### src/rtl/uart_tx.sv
// UART transmitter: start bit, WIDTH data bits LSB first, optional even parity, one stop bit.
// Define UART_TX_PARITY_EN to insert the even-parity bit after the MSB.
module uart_tx #(
   parameter int WIDTH   = 8,
   parameter int DIVISOR = 86
) (
   input  logic             clk,
   input  logic             i_reset_n,
   input  logic [WIDTH-1:0] i_data,
   input  logic             i_data_valid,
   output logic             o_ready,
   output logic             o_tx,
   output logic             o_done
);

   localparam int CW = $clog2(DIVISOR);
   localparam int IW = $clog2(WIDTH) + 1;
   localparam logic [CW-1:0] CNT_LAST = CW'(DIVISOR - 1);
   localparam logic [IW-1:0] IDX_LAST = IW'(WIDTH - 1);

   typedef enum logic [2:0] {
      IDLE,
      START,
      DATA,
`ifdef UART_TX_PARITY_EN
      PARITY,
`endif
      STOP
   } state_t;

   state_t           state_reg, state_next;
   logic [CW-1:0]    cnt_reg, cnt_next;
   logic [IW-1:0]    idx_reg, idx_next;
   logic [WIDTH-1:0] shift_reg, shift_next;
   logic             tx_reg, tx_next;
   logic             ready_reg, ready_next;
   logic             done_reg, done_next;
   logic             bit_end;
`ifdef UART_TX_PARITY_EN
   logic             parity_reg, parity_next;
`endif

   assign bit_end = (cnt_reg == CNT_LAST);

   // Outputs are registered alongside the state so o_tx never glitches.
   always_ff @(posedge clk or negedge i_reset_n) begin
      if (!i_reset_n) begin
         state_reg  <= IDLE;
         cnt_reg    <= '0;
         idx_reg    <= '0;
         shift_reg  <= '0;
         tx_reg     <= 1'b1;
         ready_reg  <= 1'b1;
         done_reg   <= 1'b0;
`ifdef UART_TX_PARITY_EN
         parity_reg <= 1'b0;
`endif
      end else begin
         state_reg  <= state_next;
         cnt_reg    <= cnt_next;
         idx_reg    <= idx_next;
         shift_reg  <= shift_next;
         tx_reg     <= tx_next;
         ready_reg  <= ready_next;
         done_reg   <= done_next;
`ifdef UART_TX_PARITY_EN
         parity_reg <= parity_next;
`endif
      end
   end

   always_comb begin
      state_next  = state_reg;
      cnt_next    = cnt_reg;
      idx_next    = idx_reg;
      shift_next  = shift_reg;
`ifdef UART_TX_PARITY_EN
      parity_next = parity_reg;
`endif
      case (state_reg)
         IDLE: begin
            cnt_next = '0;
            idx_next = '0;
            if (i_data_valid && ready_reg) begin
               state_next  = START;
               shift_next  = i_data;
`ifdef UART_TX_PARITY_EN
               parity_next = ^i_data;
`endif
            end
         end
         START: begin
            if (bit_end) begin
               state_next = DATA;
               cnt_next   = '0;
               idx_next   = '0;
            end else begin
               cnt_next = cnt_reg + CW'(1);
            end
         end
         DATA: begin
            if (bit_end) begin
               cnt_next   = '0;
               shift_next = shift_reg >> 1;
               if (idx_reg == IDX_LAST) begin
`ifdef UART_TX_PARITY_EN
                  state_next = PARITY;
`else
                  state_next = STOP;
`endif
               end else begin
                  idx_next = idx_reg + IW'(1);
               end
            end else begin
               cnt_next = cnt_reg + CW'(1);
            end
         end
`ifdef UART_TX_PARITY_EN
         PARITY: begin
            if (bit_end) begin
               state_next = STOP;
               cnt_next   = '0;
            end else begin
               cnt_next = cnt_reg + CW'(1);
            end
         end
`endif
         STOP: begin
            if (bit_end) begin
               state_next = IDLE;
               cnt_next   = '0;
               idx_next   = '0;
            end else begin
               cnt_next = cnt_reg + CW'(1);
            end
         end
         default: begin
            state_next = IDLE;
            cnt_next   = '0;
            idx_next   = '0;
         end
      endcase
   end

   // Line level follows the state being entered; the next data bit is always shift_next[0].
   always_comb begin
      tx_next    = 1'b1;
      ready_next = (state_next == IDLE);
      done_next  = (state_reg == STOP) && (state_next == IDLE);
      case (state_next)
         START:   tx_next = 1'b0;
         DATA:    tx_next = shift_next[0];
`ifdef UART_TX_PARITY_EN
         PARITY:  tx_next = parity_next;
`endif
         default: tx_next = 1'b1;
      endcase
   end

   assign o_tx    = tx_reg;
   assign o_ready = ready_reg;
   assign o_done  = done_reg;

endmodule

### config.mk
export PLATFORM = asap7
export DESIGN_NAME = uart_tx
export DESIGN_NICKNAME = d
export VERILOG_FILES = /design/src/rtl/uart_tx.sv
export SDC_FILE = /design/constraint.sdc
export NUM_CORES = 1
export LEC_CHECK = 0
export BUFFER_PORTS_ARGS = -buffer_cell BUFx4_ASAP7_75t_R
export CAP_MARGIN = 0
export CORE_ASPECT_RATIO = 0.5
export CORE_MARGIN = 0.75
export CORE_UTILIZATION = 45
export CORNER = BC
export DETAILED_ROUTE_END_ITERATION = 7
export PLACE_DENSITY = 0.69
export SLEW_MARGIN = 5
export SYNTH_ARGS = -nofsm -noshare
export SYNTH_HDL_FRONTEND = slang
export SYNTH_SLANG_ARGS = --single-unit
### constraint.sdc
# times in ps, capacitances in fF
create_clock -name clk -period 374 [get_ports clk]
set_clock_uncertainty 5 [all_clocks]
set_input_delay 74.8 -clock clk [delete_from_list [all_inputs] [get_ports clk]]
set_output_delay 74.8 -clock clk [all_outputs]
set_load 0.5 [all_outputs]
==> flow_metrics.tcl, run 1 <==
set metrics [dict create \
    status "completed" \
    finalCriticalPeriod_ps 200 \
    wl_m4_um 24 \
    synth_most_common_cell "DFFASRHQNx1" \
    yosysWarningCount 1 \
    fmax_mhz 5010 \
    clockRootBuffer "BUFx2" \
    htreeDepth 1 \
    clock_path_buffers 2 \
    rsz0062_at_grt "no" \
    cts_tree "built" \
    die_area_sq_um 63.3 \
    cts_buffers 3 \
    vias_per_cell 6.54 \
    r2r_end "idx_reg[2]$_DFFE_PN0P_" \
    netlist.area_leader.share_pct 49.6 \
    r2r_start "cnt_reg[2]$_DFF_PN0_" \
    drt_wl_total_um 289 \
    synthTopCellsByArea "DFFASRHQNx1, AO32x1, INVx1" \
    postCtsResizedCells 0 \
    m3_length_um 144 \
    r2r_slack_ps 174 \
    slowest_delay_ps 57 \
    vdd.ir_drop.worst_mv 2.63 \
    clock_latency_ps 36 \
    wl_per_cell_um 1.52 \
    area_delta_synth_final_pct 17.7 \
    crit_fanout 7 \
    fp.dieH_um 6.01 \
    postCtsSetupBuffers 0 \
    p_int_w 0.000174 \
    gp_congestion 0.517 \
    diodes 0 \
    drtPass1Iterations 2 \
    grt_max_degree 25 \
    cp_top_family "simple AND/OR/NAND/NOR gates" \
    critical_path.endpoint_type "register" \
    slowest_stage "DFFASRHQNx1" \
    p_sw_w 0.0000898 \
    ys_seq_elements 24 \
    worstSetupPathType "reg2reg" \
    combinationalPowerShare_pct 30.9 \
    grt_pass1_wl_um 501 \
    synthSimpleGateAreaFrac_pct 23.1 \
    power.leakage_nw 10.2 \
    p_clk_share_pct 19.6 \
    layout_worst_path_cycle_share_pct 53.4 \
    drv_slew 0 \
    netlist_area_sq_um 18.3 \
    required_ps 393 \
    drt_iter0_drc 27 \
    worstMarginPinSlew_ps 60.5 \
    ioPinCount 14 \
    layout-drive-gt1-share_pct 25.3 \
    clkTransAtPathRegs_ps 31 \
    start_util_pct 47.0 \
    vias 1243 \
    fp-row-count 16 \
    netSwitchingFraction_pct 34.0 \
    setup_ws_ps 174 \
    cts_hold_buf 0 \
    route.detailed.drc 0 \
    port_buffers 13 \
    worst_r2r_path_depth 5 \
    die_w_um 10.5 \
    ys_seq_area_share_pct 49.6 \
    synth_comb_area_leader "simple AND/OR/NAND/NOR gates" \
    power.density_nw_per_um2 12200 \
    largest_reg_flops 8 \
    nNetsFinal 170 \
    ys.flop_type "DFFASRHQNx1" \
    netlist_instances 122 \
    async_flop_share_pct 100 \
    pre_cts_ws_ps 165 \
    final_hold_viol_count 0 \
    grt_pass1_vias 1151 \
    track_usage_pct 6.23 \
    cts.sinks 24 \
    core_area_sq_um 39.0 \
    synth_xor_area_share_pct 2.63 \
    yosys.area.top_type "DFFASRHQNx1" \
    fin_setup_tns_ps 0 \
    setup_viol 0 \
    maxUsedRoutingLayer "M5" \
    crit_path_start_kind "register" \
    power_frac_seq_pct 49.5 \
    avgSynthCellArea_sq_um 0.150 \
    drt-m2-wl_um 112 \
    synth_compound_area_share_pct 17.3 \
    path_cells "OR2x2, OR5x2, AND2x4, OR3x1, AOI21x1" \
    min_path_type "in2async" \
    postRouteAntennaNets 0 \
    yosysUniqueCellTypes 32 \
    slew_headroom_pct 81.1 \
    synthTopCellsByCount "DFFASRHQNx1, INVx1, AO21x1" \
    synthAdderAreaFrac_pct 0 \
    cp.arrival_ps 219 \
    crit_buf_inv 0 \
    maxCapViolCount 0 \
    grt_remaining_overflow 0 \
    dp_hpwl_um 209 \
]
[metal layers]
metal / global-route usage, % / up-vias
M2: 13.4 / 699
M4: 1.93 / 8
M1: - / 469
M6: 0 / 0
M7: 0 / -
M5: 1.80 / 0
M3: 13.2 / 67
[layout by cell type, fill, tap and decap left out]
cell,synthesis,routed
AND2x2,6,6
AND4x1,2,2
AO21x2,1,1
OAI21x1,1,1
AND5x2,1,1
DFFASRHQNx1,24,24
BUFx2,0,3
OR3x4,1,1
OA22x2,1,1
OR4x1,2,2
INVx1,19,19
TIEHIx1,1,24
AND5x1,1,1
OA211x2,2,2
AO22x1,1,1
BUFx4,0,13
OR5x2,1,1
XOR2x2,2,2
AO21x1,9,9
AO32x1,8,8
AO221x1,1,1
BUFx8,0,1
AND2x4,2,2
NOR2x1,5,5
NOR2x2,1,1
XNOR2x2,1,1
NAND2x1,6,6
INVx2,1,1
AO31x2,1,1
OR3x1,5,5
AOI21x1,3,3
AND3x1,7,7
OR2x2,2,2
[logic make-up (layout without fill, tap and decap cells)]
logic type | count (synthesis) | in the layout
compound gates | 28 | 28
xor+xnor | 3 | 3
buf+inv | 24 | 37
flops | 24 | 24
other cells | 1 | 24
simple gates | 42 | 42
[worst max path at each step]
stage	start	to	slack (ps)	cells after the start
finish	cnt_reg[2]$_DFF_PN0_	idx_reg[2]$_DFFE_PN0P_	174	5
global route	cnt_reg[2]$_DFF_PN0_	idx_reg[2]$_DFFE_PN0P_	168	5
CTS	cnt_reg[2]$_DFF_PN0_	idx_reg[2]$_DFFE_PN0P_	174	5
detailed placement	i_data_valid	o_tx$_DFF_PN1_	165	5
global placement	i_data_valid	o_tx$_DFF_PN1_	166	5
floorplan	cnt_reg[1]$_DFF_PN0_	o_ready$_DFF_PN1_	186	6
[power by group through the flow]
stage	Sequential [W]	Clock, W	Combinational (W)
after floorplan	0.000128	0	0.0000716
after global placement	0.000133	0	0.0000805
after detailed placement	0.000133	0	0.0000811
after CTS	0.000131	0.0000528	0.0000816
after global routing	0.000133	0.0000555	0.0000861
final	0.000131	0.0000519	0.0000817
[per-stage QoR]
step	utilization (%)	cell area, sq um	hold slack (ps)	total power (W)	instances
CTS	55.4	21.6	36.8	0.000265	190
finish	55.4	21.6	37.4	0.000264	190
global route	55.4	21.6	36.1	0.000274	190
detailed placement	54.4	21.2	42.6	0.000215	186
global placement	54.4	21.2	42.1	0.000214	186
floorplan	-	19.3	39.9	0.000199	145
[final cells by class]
cell class | count | area (sq um)
multi-input cells | 73 | 7.89
tie cells | 24 | 1.05
fillers | 221 | 17.4
repair buffers | 13 | 1.33
inverters | 20 | 0.889
well taps | 32 | 0.933
clock buffers | 4 | 0.394
flip-flops and latches | 24 | 9.10
(Power assumes the default switching activity.)
==> inputs of run 2 (changes only) <==
==> constraint.sdc (replaced) <==
# times in ps, capacitances in fF
create_clock -name clk -period 200 [get_ports clk]
set_clock_uncertainty 5 [all_clocks]
set_input_delay 40 -clock clk [delete_from_list [all_inputs] [get_ports clk]]
set_output_delay 40 -clock clk [all_outputs]
set_load 0.5 [all_outputs]
==> run 2 against run 1 <==
  * Sequential cell count unchanged
  * Combinational power up 110%
  * Count of clock-buffer cells in the layout down 1
  * Critical path depth unchanged
  * Critical path type unchanged
  * Highest routed layer unchanged
==> flow_metrics.tcl, run 2 (synthesized netlist as in run 1, its figures left out) <==
set metrics [dict create \
    post-place-cells 193 \
    rsz0062_at_grt "no" \
    clockRootBuffer "BUFx2" \
    area_delta_synth_final_pct 20.9 \
    final_cell_mix "DFFASRHQNx1, TIEHIx1, INVx1" \
    status "completed" \
    worstSetupPathType "reg2reg" \
    power_frac_seq_pct 48.1 \
    die_area_sq_um 63.3 \
    finalCriticalPeriod_ps 194 \
    die_w_um 10.5 \
    cts_buffers 3 \
    layout-drive-gt1-share_pct 28.9 \
    route.detailed.drc 0 \
    setup_viol 0 \
    postRouteAntennaNets 0 \
    worst_r2r_path_depth 5 \
    power.density_nw_per_um2 22100 \
    vias 1252 \
    wl_per_cell_um 1.47 \
    combinationalPowerShare_pct 35.3 \
    drt_iter0_drc 55 \
    critical_path.endpoint_type "register" \
    clock_path_buffers 2 \
    power.leakage_nw 10.9 \
    postCtsResizedCells 0 \
    fp.dieH_um 6.01 \
    pre_cts_ws_ps 12.0 \
    cts_tree "built" \
    design_area_sq_um 22.2 \
    wl_m4_um 21 \
    p_int_w 0.000316 \
    setup_ws_ps 6.36 \
    drtPass1Iterations 2 \
    crit_path_start_kind "register" \
    maxCapViolCount 0 \
    post_dp_cell_area_sq_um 21.8 \
    postCtsSetupBuffers 0 \
    fmax_mhz 5160 \
    worstMarginPinSlew_ps 46.7 \
    largest_reg_flops 8 \
    cts.sinks 24 \
    grt_max_degree 25 \
    grt_remaining_overflow 0 \
    p_clk_share_pct 16.6 \
    gp_congestion 0.505 \
    htreeDepth 1 \
    layout.cells.non_filler 198 \
    r2r_slack_ps 6 \
    fp-row-count 16 \
    ioPinCount 14 \
    p_sw_w 0.000175 \
    clkTransAtPathRegs_ps 31 \
    clock_latency_ps 37 \
    diodes 0 \
    netSwitchingFraction_pct 35.7 \
    m3_length_um 139 \
    layout_worst_path_cycle_share_pct 96.8 \
    fin_setup_tns_ps 0 \
    grt_pass1_wl_um 504 \
    final_hold_viol_count 0 \
    vias_per_cell 6.32 \
    nNetsFinal 178 \
    cp.arrival_ps 213 \
    drt_wl_total_um 291 \
    track_usage_pct 6.31 \
    drt-m2-wl_um 123 \
    grt_pass1_vias 1183 \
    crit_fanout 7 \
    min_path_type "in2async" \
    drv_slew 0 \
    port_buffers 13 \
    slew_headroom_pct 85.4 \
    start_util_pct 47.0 \
    required_ps 219 \
    core_area_sq_um 39.0 \
    vdd.ir_drop.worst_mv 4.87 \
    dp_hpwl_um 218 \
]
==> run 2: cell types whose count changed in the layout (fill, tap and decap cells not counted), sizes merged <==
| cell | previous run | this run |
|---|---|---|
| BUF | 17 | 24 |
| INV | 20 | 21 |
==> run 2: final timing paths <==
kind / startpoint / endpoint
worst max-delay path: cnt_reg[6]$_DFF_PN0_ / idx_reg[2]$_DFFE_PN0P_
min in group clk: i_data[7] / shift_reg[7]$_DFFE_PN0P_
max in group asynchronous: i_reset_n / o_tx$_DFF_PN1_
worst max register to register: cnt_reg[6]$_DFF_PN0_ / idx_reg[2]$_DFFE_PN0P_
worst min-delay path: i_reset_n / cnt_reg[2]$_DFF_PN0_
worst min register to register: shift_reg[0]$_DFF_PN0_ / shift_reg[0]$_DFF_PN0_
==> run 2: worst max-delay path, stage by stage (launching register included) <==
cell	delay [ps]
DFFASRHQNx1	54
OR2x2	20
OR5x2	47
AND2x4	23
OR3x1	22
AOI21x1	9
==> run 2: power groups by stage <==
stage	sequential (W)	combinational (W)	clock, W
6_report	0.000236	0.000173	0.0000815
5_1_grt	0.000240	0.000184	0.0000880
4_1_cts	0.000236	0.000173	0.0000826
3_5_place_dp	0.000241	0.000172	0
3_3_place_gp	0.000241	0.000172	0
2_1_floorplan	0.000239	0.000134	0
==> run 2: per-stage QoR <==
stage	power, W	utilization (%)	hold slack (ps)
floorplan	0.000372	-	9.21
global placement	0.000413	56.0	42.0
detailed placement	0.000413	56.0	42.6
CTS	0.000492	56.7	1.02
global route	0.000512	56.9	10.1
finish	0.000491	56.9	11.4
==> run 2: cell type report <==
class	count	area, sq um
Clock inverter	1	0.0729
Multi-Input combinational cell	73	7.89
Timing Repair Buffer	21	2.01
Sequential cell	24	9.10
Inverter	20	0.889
Tie cell	24	1.05
Fill cell	191	16.8
Tap cell	32	0.933
Clock buffer	3	0.219
==> run 2: what timing repair did <==
item | 4_1_cts | 5_1_grt
endpoints found under the hold margin | 0 | 4
setup endpoints to repair | 0 | 0
hold buffers | 0 | 1
==> run 2: metal layers <==
layer / share of wire [%] / track usage, %
M7: 0 / 0
M6: 0 / 0
M5: 2.4 / 1.44
M4: 7.2 / 2.25
M3: 48 / 12.8
M2: 42 / 14.2
==> inputs of run 3 (changes only) <==
--- a/config.mk
+++ b/config.mk
@@ -5,14 +5,17 @@
 export SDC_FILE = /design/constraint.sdc
 export NUM_CORES = 1
 export LEC_CHECK = 0
+export ABC_CLOCK_PERIOD_IN_PS = 200
 export BUFFER_PORTS_ARGS = -buffer_cell BUFx4_ASAP7_75t_R
 export CAP_MARGIN = 0
+export CELL_PAD_IN_SITES_DETAIL_PLACEMENT = 0
+export CELL_PAD_IN_SITES_GLOBAL_PLACEMENT = 1
 export CORE_ASPECT_RATIO = 0.5
 export CORE_MARGIN = 0.75
 export CORE_UTILIZATION = 45
 export CORNER = BC
 export DETAILED_ROUTE_END_ITERATION = 7
-export PLACE_DENSITY = 0.69
+export PLACE_DENSITY = 0.81
 export SLEW_MARGIN = 5
 export SYNTH_ARGS = -nofsm -noshare
 export SYNTH_HDL_FRONTEND = slang
==> run 3 against run 2 <==
  * Maximum frequency increased by 1.5%
  * Design area increased by 0.13%
  * Combinational power about the same
  * Worst hold slack got worse by 9.5 ps
  * Non-clock buffer count decreased by 1
  * Wire length decreased by 0.69%
  * Sequential power about the same
  * Die area unchanged
  * Power increased by 3.0%
  * Sequential share of layout area decreased by 0.054 points
  * Via count decreased by 2.4%
  * Critical path type unchanged
  * Highest routed layer unchanged
==> flow_metrics.tcl, run 3 (synthesized netlist as in run 1, its figures left out) <==
set metrics [dict create \
    status "completed" \
    core_area_sq_um 39.0 \
    drtPass1Iterations 2 \
    crit_fanout 7 \
    worstMarginPinSlew_ps 46.0 \
    fin_setup_tns_ps 0 \
    worst-path-stages 5 \
    slowest_stage "DFFASRHQNx1" \
    vias 1222 \
    clockRootBuffer "BUFx2" \
    postRouteAntennaNets 0 \
    fillCellCount 210 \
    power.density_nw_per_um2 22800 \
    start_util_pct 47.0 \
    nNetsFinal 177 \
    htreeDepth 1 \
    m3_length_um 137 \
    clock_latency_ps 36 \
    final_cell_mix "DFFASRHQNx1, TIEHIx1, INVx1" \
    cp.arrival_ps 211 \
    drt_iter0_drc 23 \
    cts_hold_buf 0 \
    wl_per_cell_um 1.47 \
    drt_wl_total_um 289 \
    wl_m4_um 22 \
    r2r_start "cnt_reg[6]$_DFF_PN0_" \
    grt_use_m3_pct 12.1 \
    cts.sinks 24 \
    grt_pass1_wl_um 509 \
    cts_tree "built" \
    die_w_um 10.5 \
    grt_pass1_vias 1151 \
    fp-row-count 16 \
    crit_path_start "cnt_reg[6]$_DFF_PN0_" \
    use_m2_pct 14.8 \
    min_path_type "in2async" \
    use_m4_pct 2.25 \
    crit_path_end "idx_reg[2]$_DFFE_PN0P_" \
    final_hold_viol_count 0 \
    postCtsSetupBuffers 0 \
    path_cells "OR2x2, OR5x2, AND2x4, OR3x1, AOI21x1" \
    route.detailed.drc 0 \
    cp_top_family "simple AND/OR/NAND/NOR gates" \
    pre_cts_ws_ps 12.0 \
    power.leakage_nw 11.0 \
    largest_reg_flops 8 \
    critical_path.endpoint_type "register" \
    dp_hpwl_um 211 \
    fmax_mhz 5240 \
    clkTransAtPathRegs_ps 28 \
    finalCriticalPeriod_ps 191 \
    crit_path_start_kind "register" \
    port_buffers 13 \
    layout_worst_path_cycle_share_pct 95.4 \
    ioPinCount 14 \
    setup_viol 0 \
    fp.dieH_um 6.01 \
    grt_max_degree 25 \
    worst_r2r_path_depth 5 \
    track_usage_pct 6.31 \
    r2r_slack_ps 9 \
    slew_headroom_pct 85.6 \
    crit_buf_inv 0 \
    rsz0062_at_grt "no" \
    gp_congestion 0.504 \
    setup_ws_ps 9.26 \
    drv_slew 0 \
    vdd.ir_drop.worst_mv 5.43 \
    area_delta_synth_final_pct 21.1 \
    vias_per_cell 6.20 \
    grt_remaining_overflow 0 \
    layout-drive-gt1-share_pct 28.5 \
    maxCapViolCount 0 \
    postCtsResizedCells 0 \
    clock_path_buffers 2 \
    slowest_delay_ps 53 \
    r2r_end "idx_reg[2]$_DFFE_PN0P_" \
    diodes 0 \
    drt-m2-wl_um 120 \
    required_ps 220 \
    top_usage_layer "M2" \
    die_area_sq_um 63.3 \
    cts_buffers 3 \
    worstSetupPathType "reg2reg" \
]
run 3: worst register-to-register path: cells and delay by family (launching register included):
kind / cells / stage delay [ps]
AOI/OAI and AO/OA: 1 / 9
DFF: 1 / 53
and+or+nand+nor: 4 / 113
run 3: layout make-up:
| cell class | count | area [sq um] | share of cell area (%) |
|---|---|---|---|
| Sequential cell | 24 | 9.10 | 41.0 |
| Multi-Input combinational cell | 73 | 7.89 | 35.5 |
| Timing Repair Buffer | 20 | 1.94 | 8.74 |
| Tie cell | 24 | 1.05 | 4.73 |
| Tap cell | 32 | 0.933 | 4.20 |
| Inverter | 20 | 0.889 | 4.01 |
| Clock buffer | 4 | 0.394 | 1.77 |
run 3: metrics by stage:
step / hold WS (ps) / instance area (sq um) / util [%] / power [W] / std cells
floorplan: 9.21 / 19.3 / - / 0.000372 / 145
global placement: 42.2 / 21.8 / 56.0 / 0.000413 / 193
detailed placement: 42.3 / 21.8 / 56.0 / 0.000412 / 193
CTS: 2.04 / 22.2 / 57.0 / 0.000508 / 197
global route: 0.886 / 22.2 / 57.0 / 0.000525 / 197
finish: 1.91 / 22.2 / 57.0 / 0.000505 / 197
run 3: how the worst min path moves through the flow:
| stage | start | to | slack, ps | cells past startpoint |
|---|---|---|---|---|
| after floorplan | i_reset_n | o_ready$_DFF_PN1_ | 9 | 0 |
| after global placement | idx_reg[2]$_DFFE_PN0P_ | idx_reg[2]$_DFFE_PN0P_ | 42 | 1 |
| after detailed placement | idx_reg[2]$_DFFE_PN0P_ | idx_reg[2]$_DFFE_PN0P_ | 42 | 1 |
| after CTS | i_reset_n | cnt_reg[0]$_DFF_PN0_ | 2 | 1 |
| after global routing | i_reset_n | cnt_reg[0]$_DFF_PN0_ | 0.9 | 1 |
| final | i_reset_n | cnt_reg[0]$_DFF_PN0_ | 2 | 1 |
run 3: power breakdown:
part	internal (W)	leakage, nW	switching, W	total (W)
clock network	0.0000430	0.283	0.0000549	0.0000979
registers	0.000197	2.55	0.0000391	0.000236
logic	0.0000948	8.14	0.0000765	0.000171
total	0.000335	11.0	0.000170	0.000505
run 3: layer usage:
metal	vias up	share of wire, %
M1	483	-
M2	684	42
M3	48	47
M4	7	7.6
M5	0	2.8
M6	0	0
M7	-	0
